File: src/rtl/mul_acc_pkg.sv
// mul_acc shared types and helpers.
// Imported by the accumulator stage and its interface.
package mul_acc_pkg;

  typedef enum logic [1:0] {
    IDLE,
    RUN,
    DRAIN,
    DONE
  } state_t;

  localparam int PROD_W = 8;

  function automatic int cnt_w(input int n);
    return $clog2(n + 1);
  endfunction

endpackage

File: src/rtl/mul_acc_if.sv
// mul_acc handshake/bus bundle.
// master = upstream/consumer side, slave = mul_acc.
interface mul_acc_if #(
  parameter int ACC_W = 16
);
  import mul_acc_pkg::*;

  logic              start;
  logic              op_valid;
  logic              op_ready;
  logic [PROD_W-1:0] p;
  logic [ACC_W-1:0]  sum;
  logic              sum_valid;
  logic              sum_ack;
  logic              ovf;
  logic              busy;

  modport master (
    output start,
    output op_valid,
    output p,
    output sum_ack,
    input  op_ready,
    input  sum,
    input  sum_valid,
    input  ovf,
    input  busy
  );

  modport slave (
    input  start,
    input  op_valid,
    input  p,
    input  sum_ack,
    output op_ready,
    output sum,
    output sum_valid,
    output ovf,
    output busy
  );

endinterface

File: src/rtl/mul_acc_valid_delay.sv
// LAT-deep 1-bit valid shift register.
// Keeps "product is real" flags aligned with mul.
module valid_delay #(
  parameter int LAT = 3
) (
  input  logic clk,
  input  logic rst_n,
  input  logic i_d,
  output logic o_q
);

  logic [LAT-1:0] r_sh;

  // shift one stage per cycle; reset drops all in-flight flags
  always_ff @(posedge clk or negedge rst_n) begin
    if (!rst_n) begin
      r_sh <= '0;
    end else begin
      r_sh <= LAT'({r_sh, i_d});
    end
  end

  assign o_q = r_sh[LAT-1];

endmodule

File: src/rtl/mul_acc.sv
// Batch accumulator downstream of the pipelined mul.
// Issues N accepts, sums N products with saturation.
module mul_acc
  import mul_acc_pkg::*;
#(
  parameter int N     = 4,
  parameter int LAT   = 3,
  parameter int ACC_W = 16
) (
  input logic      clk,
  input logic      rst_n,
  mul_acc_if.slave bus
);

  localparam int CW = cnt_w(N);
  localparam logic [CW-1:0] LAST = CW'(N - 1);

  state_t           r_state;
  logic             r_op_ready;
  logic             r_sum_valid;
  logic             r_busy;
  logic [CW-1:0]    r_iss;
  logic [CW-1:0]    r_acc;
  logic [ACC_W-1:0] r_sum;
  logic             r_ovf;

  logic             w_run;
  logic             w_drain;
  logic             w_accept;
  logic             w_pop;
  logic             w_add_en;
  logic [ACC_W:0]   w_ext;
  logic             w_carry;
  logic [ACC_W-1:0] w_sat;
  logic             w_iss_last;
  logic             w_acc_last;
  logic             w_begin;

  assign w_run    = (r_state == RUN);
  assign w_drain  = (r_state == DRAIN);
  assign w_begin  = (r_state == IDLE) & bus.start;
  assign w_accept = w_run & bus.op_valid;
  assign w_add_en = w_pop & (w_run | w_drain);

  assign w_ext   = {1'b0, r_sum} + (ACC_W + 1)'(bus.p);
  assign w_carry = w_ext[ACC_W];
  assign w_sat   = w_carry ? '1 : w_ext[ACC_W-1:0];

  assign w_iss_last = w_accept & (r_iss == LAST);
  assign w_acc_last = w_add_en & (r_acc == LAST);

  valid_delay #(
    .LAT (LAT)
  ) u_vd (
    .clk   (clk),
    .rst_n (rst_n),
    .i_d   (w_accept),
    .o_q   (w_pop)
  );

  // batch counters and saturating sum
  always_ff @(posedge clk or negedge rst_n) begin
    if (!rst_n) begin
      r_iss <= '0;
      r_acc <= '0;
      r_sum <= '0;
      r_ovf <= 1'b0;
    end else if (w_begin) begin
      r_iss <= '0;
      r_acc <= '0;
      r_sum <= '0;
      r_ovf <= 1'b0;
    end else begin
      if (w_accept) begin
        r_iss <= r_iss + CW'(1);
      end
      if (w_add_en) begin
        r_acc <= r_acc + CW'(1);
        r_sum <= w_sat;
        r_ovf <= r_ovf | w_carry;
      end
    end
  end

  // batch FSM with registered handshake outputs
  always_ff @(posedge clk or negedge rst_n) begin
    if (!rst_n) begin
      r_state     <= IDLE;
      r_op_ready  <= 1'b0;
      r_sum_valid <= 1'b0;
      r_busy      <= 1'b0;
    end else begin
      unique case (1'b1)
        (r_state == IDLE): begin
          if (bus.start) begin
            r_state    <= RUN;
            r_op_ready <= 1'b1;
            r_busy     <= 1'b1;
          end
        end
        (r_state == RUN): begin
          if (w_acc_last) begin
            r_state     <= DONE;
            r_op_ready  <= 1'b0;
            r_sum_valid <= 1'b1;
          end else if (w_iss_last) begin
            r_state    <= DRAIN;
            r_op_ready <= 1'b0;
          end
        end
        (r_state == DRAIN): begin
          if (w_acc_last) begin
            r_state     <= DONE;
            r_sum_valid <= 1'b1;
          end
        end
        (r_state == DONE): begin
          if (bus.sum_ack) begin
            r_state     <= IDLE;
            r_sum_valid <= 1'b0;
            r_busy      <= 1'b0;
          end
        end
        default: begin
          r_state     <= IDLE;
          r_op_ready  <= 1'b0;
          r_sum_valid <= 1'b0;
          r_busy      <= 1'b0;
        end
      endcase
    end
  end

  assign bus.op_ready  = r_op_ready;
  assign bus.sum_valid = r_sum_valid;
  assign bus.busy      = r_busy;
  assign bus.sum       = r_sum;
  assign bus.ovf       = r_ovf;

endmodule
File: src/flat_wrapper.sv
// flat-port wrapper written by rule: the top's interface ports become plain ports
module mul_acc_flat import mul_acc_pkg::*;
#(
  parameter int N     = 4,
  parameter int LAT   = 3,
  parameter int ACC_W = 16
)
  (clk, rst_n, bus_start, bus_op_valid, bus_p, bus_sum_ack, bus_op_ready, bus_sum, bus_sum_valid, bus_ovf, bus_busy);
  mul_acc_if #(.ACC_W(ACC_W)) bus_i ();
  input logic clk;
  input logic rst_n;
  input wire logic [$bits(bus_i.start)-1:0] bus_start;
  input wire logic [$bits(bus_i.op_valid)-1:0] bus_op_valid;
  input wire logic [$bits(bus_i.p)-1:0] bus_p;
  input wire logic [$bits(bus_i.sum_ack)-1:0] bus_sum_ack;
  output wire logic [$bits(bus_i.op_ready)-1:0] bus_op_ready;
  output wire logic [$bits(bus_i.sum)-1:0] bus_sum;
  output wire logic [$bits(bus_i.sum_valid)-1:0] bus_sum_valid;
  output wire logic [$bits(bus_i.ovf)-1:0] bus_ovf;
  output wire logic [$bits(bus_i.busy)-1:0] bus_busy;
  assign bus_i.start = bus_start;
  assign bus_i.op_valid = bus_op_valid;
  assign bus_i.p = bus_p;
  assign bus_i.sum_ack = bus_sum_ack;
  assign bus_op_ready = bus_i.op_ready;
  assign bus_sum = bus_i.sum;
  assign bus_sum_valid = bus_i.sum_valid;
  assign bus_ovf = bus_i.ovf;
  assign bus_busy = bus_i.busy;
  mul_acc #(.N(N), .LAT(LAT), .ACC_W(ACC_W)) u_core (.clk(clk), .rst_n(rst_n), .bus(bus_i));
endmodule
File: config.mk
export PLATFORM = ihp-sg13g2
export DESIGN_NAME = mul_acc_flat
export DESIGN_NICKNAME = d
export VERILOG_FILES = /design/src/rtl/mul_acc_pkg.sv /design/src/rtl/mul_acc_if.sv /design/src/rtl/mul_acc_valid_delay.sv /design/src/rtl/mul_acc.sv /design/src/flat_wrapper.sv
export SDC_FILE = /design/constraint.sdc
export NUM_CORES = 1
export LEC_CHECK = 0
export BUFFER_PORTS_ARGS = -buffer_cell sg13g2_buf_1
export CORE_ASPECT_RATIO = 0.7
export CORE_UTILIZATION = 30
export DETAILED_ROUTE_END_ITERATION = 12
export MAX_ROUTING_LAYER = Metal4
export PLACE_DENSITY = 0.46
export SYNTH_ARGS = -nofsm -noshare
export SYNTH_HDL_FRONTEND = slang
export SYNTH_SLANG_ARGS = --single-unit
File: constraint.sdc
create_clock -name clk -period 3.8 [get_ports clk]
set_input_delay 0.38 -clock clk [delete_from_list [all_inputs] [get_ports clk]]
set_output_delay 0.38 -clock clk [all_outputs]
set_load 0.05 [all_outputs]
==> results.toml, run 1 <==
[setup_path]
startpoint_type = "input pin"
crit_fanout = 8
crit_type = "input pin to flip-flop"
end_kind = "flip-flop"
cp.required_ns = 3.88
crit_arrival_ns = 1.83

[floorplanning]
num_io_pins = 33
die_w_um = 167
nWellTaps = 0
core_area_um2 = 11900
die_h_um = 127
start_util_pct = 30.7
rows = 24
dieArea_um2 = 21300

[place]
place_hpwl_um = 5870
numPortBuffers = 32
place_ws_ns = 1.84
postPlaceCellArea_um2 = 3860
gp_congestion = 0.582

[synth]
ys.flop_type = "dfrbpq_1"
yosysSeqAreaShare_pct = 41.5
synthCells = 253
synthTopCellsByCount = "31 x dfrbpq_1, 28 x nor2_1, 22 x a21oi_1, 21 x nand2_1, 19 x nand3_1"
synth.largest_area_cell = "dfrbpq_1"
synth_most_common_cell = "dfrbpq_1"
ys.warnings.count = 1
syn_area_per_cell_um2 = 14.5
ys_types = 31
synth_top_area_share_pct = 41.5
syn-cell-area_um2 = 3660
synth_top_cells_by_area = "dfrbpq_1 42%, nor2_1 5.6%, a21oi_1 5.5%"
syn-num-nets = 266
ys_ff_latch = 31

[route]
dr_total_vias = 1928
wl_per_cell_um = 25.2
wirelength_um = 7540
drt_first_pass_iters = 4
routed_via_density = 6.45
dr.first_iter.drc_count = 125
ant_nets = 0
drc = 0

[grt]
grt_start_max_net_pins = 9
track_usage_pct = 7.19
gr-total-overflow = 0
grt_pass1_vias = 2057
antenna_found_initial = 0
grt_pass1_wl_um = 12400

[hold_path]
hold_class = "flip-flop to flip-flop"

[run]
max-cap-violations = 0

[sta]
slew_headroom_pct = 86.0
setup_violations = 0
setup_ws_ns = 2.05
finalSetupTns_ns = 0
final_hold_viol_count = 0
max_freq_ghz = 0.571
rsz0062_at_grt = "false"
skew_ns = 0.00608
drv_slew = 0
drv_fanout = 0
holdWs_ns = 0.195
min_period_over_period_pct = 46.1
worstMarginPinSlew_ns = 0.351
period_minus_slack_ns = 1.75

[finish]
area_delta_synth_final_pct = 9.23
antennaDiodeCount = 0
fin_area_um2 = 4000
nNetsFinal = 313
final_layout_size_suffix_gt1_share_pct = 4.01
n_fill_cell = 823

[power_and_ir_drop]
p_leak_uw = 0.502
p_per_area_nw_per_um2 = 155
vdd_ir_drop_max_v = 0.00112

[clocking]
clk_latency_ns = 0.22
cts_tree = "done"
clock-sinks = 31
cts_buffer_depth = 2
clk_pin_slew_worst_paths_ns = 0.04
cts_hold_buf = 0
root_buffer = "buf_4"
cts_setup_buffers = 0
cts-buffers-inserted = 9
cts_resized = 0
htree_num_levels = 3

[run_status]
status = "complete, no violations"
[layer usage]
metal   up-vias  wire length, µm  GRT usage [%]
Metal5        -                0              -
Metal4        0               78              0
Metal2      877             3720           11.9
Metal1     1020                -              -
Metal3       31             3740           8.99
[layout by cell type, fill, tap and decap left out, drive strengths merged]
master	instances
a221oi	8
nand3b	1
and4	2
nor2b	3
nand4	8
nand2	22
dfrbpq	31
nand2b	1
a21oi	23
nor4	4
a21o	6
nor2	28
and2	10
or2	3
nand3	19
buf	58
mux2	2
a22oi	11
inv	16
xnor2	6
xor2	5
o21ai	18
and3	2
nor3	10
or4	2
[flip-flops by register name, summed over array words and instances (netlist names)]
register,flops
u_core.r_acc,3
u_core.bus.sum_valid,1
u_core.r_iss,3
u_core.bus.busy,1
u_core.bus.sum,16
u_core.u_vd.r_sh,3
u_core.r_state,2
u_core.bus.op_ready,1
u_core.bus.ovf,1
[worst max-delay path, stage by stage]
cell and delay, ns:
buf_1 0.12, xnor2_1 0.18, nor3_2 0.26, nand2_2 0.09, o21ai_1 0.12, buf_1 0.20
buf_1 0.19, nand4_1 0.14, a221oi_1 0.16
[worst paths after layout]
path | start | end | slack, ns | cells past startpoint
max | bus_p[6] | u_core.bus.sum[12] | 2.05 | 9
min | u_core.u_vd.r_sh[0] | u_core.u_vd.r_sh[1] | 0.19 | 0
max reg2reg | u_core.bus.sum[4] | u_core.bus.sum[12] | 2.10 | 9
min reg2reg | u_core.u_vd.r_sh[0] | u_core.u_vd.r_sh[1] | 0.19 | 0
max in group asynchronous | rst_n | u_core.r_acc[0] | 2.70 | 4
min in group asynchronous | rst_n | u_core.r_iss[2] | 0.41 | 1
[logic make-up (layout without fill, tap and decap cells)]
family	Yosys count	count (layout)	share of synthesized area [%]
and+or+nand+nor	115	115	27.8
DFF	31	31	41.5
muxes	2	2	0.992
xor gates and xnor gates	11	11	4.37
buffers and inverters	28	74	6.45
AOI/OAI and AO/OA	66	66	18.8
[final cells by class]
type | instances | area, µm² | share of cell area [%]
Multi-Input combinational cell | 194 | 1900 | 47.6
Sequential cell | 31 | 1520 | 38.0
Timing Repair Buffer | 49 | 356 | 8.90
Clock buffer | 9 | 131 | 3.27
Inverter | 15 | 81.6 | 2.04
Clock inverter | 1 | 5.44 | 0.136
[where the power goes]
group	internal [µW]	switching (µW)
clock network	87.2	78.4
logic	8.08	19.5
registers	425	1.01
[metrics by stage]
| step | total power (µW) | util, % | std cells |
|---|---|---|---|
| after floorplan | 444 | - | 253 |
| after global placement | 459 | 32.3 | 289 |
| after detailed placement | 459 | 32.3 | 289 |
| after CTS | 625 | 33.5 | 299 |
| after global routing | 642 | 33.5 | 299 |
| final | 620 | 33.5 | 299 |
Power figures use the tool's default switching activity.
==> run 2, diff against run 1 <==
- PLACE_DENSITY: 0.46 -> 0.48
- clock period: 3.8 -> 1.6 ns (I/O delays scaled with it)
==> results.toml, run 2 (synthesis results as in run 1) <==
[setup_path]
reg2reg_slack_ns = 0.15
end_kind = "flip-flop"
r2r_start = "u_core.bus.sum[0]"
startpoint_type = "flip-flop"
reg2reg_to = "u_core.bus.sum[6]"
crit_arrival_ns = 1.55
crit_fanout = 7
startpoint = "u_core.bus.sum[0]"
worst-r2r-cell-count = 8
crit_type = "flip-flop to flip-flop"
cp.required_ns = 1.70

[sta]
period_minus_slack_ns = 1.45
slew_headroom_pct = 87.4
final_hold_viol_count = 0
min_period_over_period_pct = 90.6
finalSetupTns_ns = 0
drv_slew = 0
worstMarginPinSlew_ns = 0.317
setup_violations = 0
skew_ns = 0.00686
rsz0062_at_grt = "false"
drv_fanout = 0
max_freq_ghz = 0.690

[power_and_ir_drop]
clkPwrFrac_pct = 27.0
p_leak_uw = 0.494
p_sw_share_pct = 16.2
p_sw_uw = 240
fin_total_pwr_uw = 1480
pwr-share-seq_pct = 68.6
p_per_area_nw_per_um2 = 363
p_comb_share_pct = 4.4
intPower_uw = 1240
vdd_ir_drop_max_v = 0.00231

[floorplanning]
start_util_pct = 30.7
num_io_pins = 33
dieArea_um2 = 21300
die_h_um = 127
core_area_um2 = 11900
rows = 24
die_w_um = 167
nWellTaps = 0

[place]
place_hpwl_um = 5970
gp_congestion = 0.578
numPortBuffers = 32

[run]
max-cap-violations = 0

[finish]
mostFrequentLayoutCells = "57 x buf_1, 31 x dfrbpq_1, 28 x nor2_1, 22 x a21oi_1, 21 x nand2_1"
postLayoutCoreUtil_pct = 34.1
largest_reg_flops = 16
n_fill_cell = 837
area_delta_synth_final_pct = 11.3
final_layout_size_suffix_gt1_share_pct = 4.53
nNetsFinal = 323
antennaDiodeCount = 0
layout_commonest_cell = "buf_1"
regArea_um2 = 1520
multi_input_area_um2 = 1900

[hold_path]
hp-start = "bus_start"
hold_end = "u_core.r_state[0]"
whs_path_depth = 3
hold_class = "input pin to flip-flop"

[route]
ant_nets = 0
routed_via_density = 6.41
dr_total_vias = 1980
wl_per_cell_um = 24.6
drc = 0
dr.first_iter.drc_count = 85
wirelength_um = 7600
drt_first_pass_iters = 4

[run_status]
status = "complete, no violations"

[grt]
gr-total-overflow = 0
track_usage_pct = 7.17
grt_pass1_wl_um = 12400
antenna_found_initial = 0
grt_start_max_net_pins = 9
grt_pass1_vias = 2116

[clocking]
htree_num_levels = 3
cts_setup_buffers = 0
clock-sinks = 31
clk_latency_ns = 0.22
cts_hold_buf = 0
clk_pin_slew_worst_paths_ns = 0.04
cts_tree = "done"
cts_resized = 0
cts_buffer_depth = 2
cts-buffers-inserted = 9
root_buffer = "buf_4"
-- run 2: through the flow --
stage | hold slack [ns] | area (µm²) | std cells | worst slack (ns)
floorplan | 0.184 | 3660 | 253 | 0.140
global placement | 0.185 | 3940 | 299 | 0.147
detailed placement | 0.187 | 3940 | 299 | 0.134
CTS | 0.127 | 4070 | 309 | 0.150
global route | 0.131 | 4070 | 309 | 0.00980
finish | 0.136 | 4070 | 309 | 0.151
-- run 2: layout make-up --
type / count / area share, %
inverters: 15 / 2.01
clock inverters: 1 / 0.134
repair buffers: 59 / 10.6
flip-flops and latches: 31 / 37.3
clock buffers: 9 / 3.21
multi-input cells: 194 / 46.7
-- run 2: worst max path at each step --
stage | endpoint | slack, ns | cells past startpoint
after global placement | u_core.bus.sum[6] | 0.15 | 9
after CTS | u_core.bus.sum[6] | 0.15 | 8
final | u_core.bus.sum[6] | 0.15 | 8
after global routing | u_core.bus.sum[6] | 0.01 | 7
after floorplan | u_core.bus.sum[12] | 0.14 | 8
after detailed placement | u_core.bus.sum[6] | 0.13 | 9
-- run 2: per-layer routing --
layer	wire [µm]	part of all wire, %	vias up	GRT usage [%]
Metal1	-	-	1044	-
Metal2	3620	48	902	11.8
Metal3	3840	51	34	9.03
Metal4	136	1.8	0	0
Metal5	0	0	-	-
-- run 2: power groups by stage --
stage               combinational (µW)  sequential (µW)  clock, µW
global route                      73.6             1010        444
finish                            65.4             1010        399
detailed placement                65.6             1020          0
CTS                               66.0             1010        414
global placement                  65.9             1020          0
floorplan                         26.4             1030          0
-- run 2: critical path, stage by stage, from the launching register on --
cell and delay, ns:
dfrbpq_1 0.22, and2_1 0.11, a221oi_1 0.18, a21o_1 0.20, o21ai_1 0.09, buf_1 0.14
buf_1 0.15, a221oi_1 0.16, o21ai_1 0.07
==> run 3, diff against run 2 <==
--- a/config.mk
+++ b/config.mk
@@ -8,2 +8,3 @@
 export BUFFER_PORTS_ARGS = -buffer_cell sg13g2_buf_1
+export CAP_MARGIN = 20
 export CORE_ASPECT_RATIO = 0.7
@@ -12,3 +13,3 @@
 export MAX_ROUTING_LAYER = Metal4
-export PLACE_DENSITY = 0.48
+export PLACE_DENSITY = 0.49
 export SYNTH_ARGS = -nofsm -noshare
==> constraint.sdc (replaced) <==
create_clock -name clk -period 1.6 [get_ports clk]
set_input_delay 0.24 -clock clk [delete_from_list [all_inputs] [get_ports clk]]
set_output_delay 0.24 -clock clk [all_outputs]
set_load 0.05 [all_outputs]
==> results.toml, run 3 (synthesis results as in run 1) <==
[sta]
slew_headroom_pct = 87.5
setup_violations = 0
min_period_over_period_pct = 90.3
rsz0062_at_grt = "false"
period_minus_slack_ns = 1.45
setup_ws_ns = 0.155
final_hold_viol_count = 0
drv_fanout = 0
drv_slew = 0
finalSetupTns_ns = 0
max_freq_ghz = 0.692
skew_ns = 0.00408
worstMarginPinSlew_ns = 0.313

[power_and_ir_drop]
p_sw_uw = 232
clkPwrFrac_pct = 26.6
p_leak_uw = 0.499
p_comb_share_pct = 4.5
fin_total_pwr_uw = 1470
p_per_area_nw_per_um2 = 360
intPower_uw = 1240
p_sw_share_pct = 15.8
vdd_ir_drop_max_v = 0.00326
pwr-share-seq_pct = 68.9

[finish]
antennaDiodeCount = 0
largest_reg_flops = 16
area_delta_synth_final_pct = 11.6
final_layout_size_suffix_gt1_share_pct = 4.84
mostFrequentLayoutCells = "57 x buf_1, 31 x dfrbpq_1, 28 x nor2_1, 22 x a21oi_1, 21 x nand2_1"
layout_commonest_cell = "buf_1"
postLayoutCoreUtil_pct = 34.2
nNetsFinal = 324
final_cells = 310

[grt]
grt_start_max_net_pins = 9
track_usage_pct = 7.39
grt_pass1_wl_um = 12800
antenna_found_initial = 0
grt_pass1_vias = 2122
gr-total-overflow = 0

[route]
wirelength_um = 7660
dr.first_iter.drc_count = 92
drc = 0
routed_via_density = 6.38
ant_nets = 0
drt_first_pass_iters = 4
dr_total_vias = 1978
wl_per_cell_um = 24.7

[clocking]
root_buffer = "buf_4"
clock-sinks = 31
cts_tree = "done"
clk_latency_ns = 0.22
htree_num_levels = 3
clk_pin_slew_worst_paths_ns = 0.04
cts-buffers-inserted = 9
cts_hold_buf = 0
cts_buffer_depth = 2

[place]
placedCellCount = 300
gp_congestion = 0.583
numPortBuffers = 32
place_hpwl_um = 6100
place_ws_ns = 0.0456

[setup_path]
crit_fanout = 7
crit_type = "flip-flop to flip-flop"
end_kind = "flip-flop"
critPathSlowestCell = "dfrbpq_1"
startpoint = "u_core.bus.sum[0]"
r2r_start = "u_core.bus.sum[0]"
crit_path_max_incr_delay_ns = 0.23
cp.required_ns = 1.69
crit_chain = "and2_1 > a221oi_1 > a21o_1 > o21ai_1 > buf_2 > buf_1 > nand4_1 > a21oi_1"
startpoint_type = "flip-flop"
crit_arrival_ns = 1.54

[floorplanning]
dieArea_um2 = 21300
die_w_um = 167
die_h_um = 127
num_io_pins = 33
rows = 24
nWellTaps = 0
start_util_pct = 30.7
core_area_um2 = 11900

[hold_path]
hp-start = "u_core.u_vd.r_sh[1]"
hold_class = "flip-flop to flip-flop"

[run]
max-cap-violations = 0

[run_status]
status = "complete, no violations"
-- run 3: cell count changes in the layout (fill, tap and decap cells not counted), sizes merged --
cell / previous run / this run
buf: 68 / 69
-- run 3: routing by layer --
metal / wire length (µm) / up-vias / track usage (%)
Metal5: 0 / - / -
Metal4: 97 / 0 / 0
Metal3: 3760 / 18 / 9.30
Metal2: 3800 / 913 / 12.1
Metal1: - / 1047 / -
-- run 3: final cells by class --
| class | instances | area [µm²] |
|---|---|---|
| Multi-Input combinational cell | 194 | 1900 |
| Clock buffer | 9 | 131 |
| Clock inverter | 1 | 5.44 |
| Fill cell | 814 | 7850 |
| Timing Repair Buffer | 60 | 441 |
| Sequential cell | 31 | 1520 |
| Inverter | 15 | 81.6 |
-- run 3: path summary, 6_finish.rpt --
path	end	cells past startpoint	slack, ns
min	u_core.u_vd.r_sh[2]	0	0.19
max reg2reg	u_core.bus.sum[15]	8	0.15
max	u_core.bus.sum[15]	8	0.15
max in group asynchronous	u_core.bus.sum[2]	2	1.03
min reg2reg	u_core.u_vd.r_sh[2]	0	0.19
min in group asynchronous	u_core.r_iss[2]	1	0.25
-- run 3: worst max-delay path: cells and delay by family (launching register included) --
family / cells / cell delay [ns]
AND/OR/NAND/NOR: 2 / 0.27
buffers and inverters: 2 / 0.29
AO/OA/AOI/OAI: 4 / 0.53
flip-flops: 1 / 0.23
-- run 3: stage by stage --
stage | cell area [µm²] | hold slack (ns)
finish | 4080 | 0.194
CTS | 4080 | 0.194
global placement | 3940 | 0.184
floorplan | 3660 | 0.184
detailed placement | 3940 | 0.184
global route | 4080 | 0.198
-- run 3: timing repair --
action,4_1_cts,5_1_grt
gates resized for setup,0,1
setup endpoints to repair,0,2
setup buffers,0,0
-- run 3: power by group through the flow --
stage,Sequential [µW],Clock (µW),Combinational [µW]
floorplan,1030,0,26.4
global placement,1020,0,66.5
finish,1010,390,66.5
detailed placement,1020,0,66.8
global route,1010,432,75.7
CTS,1010,405,67.1
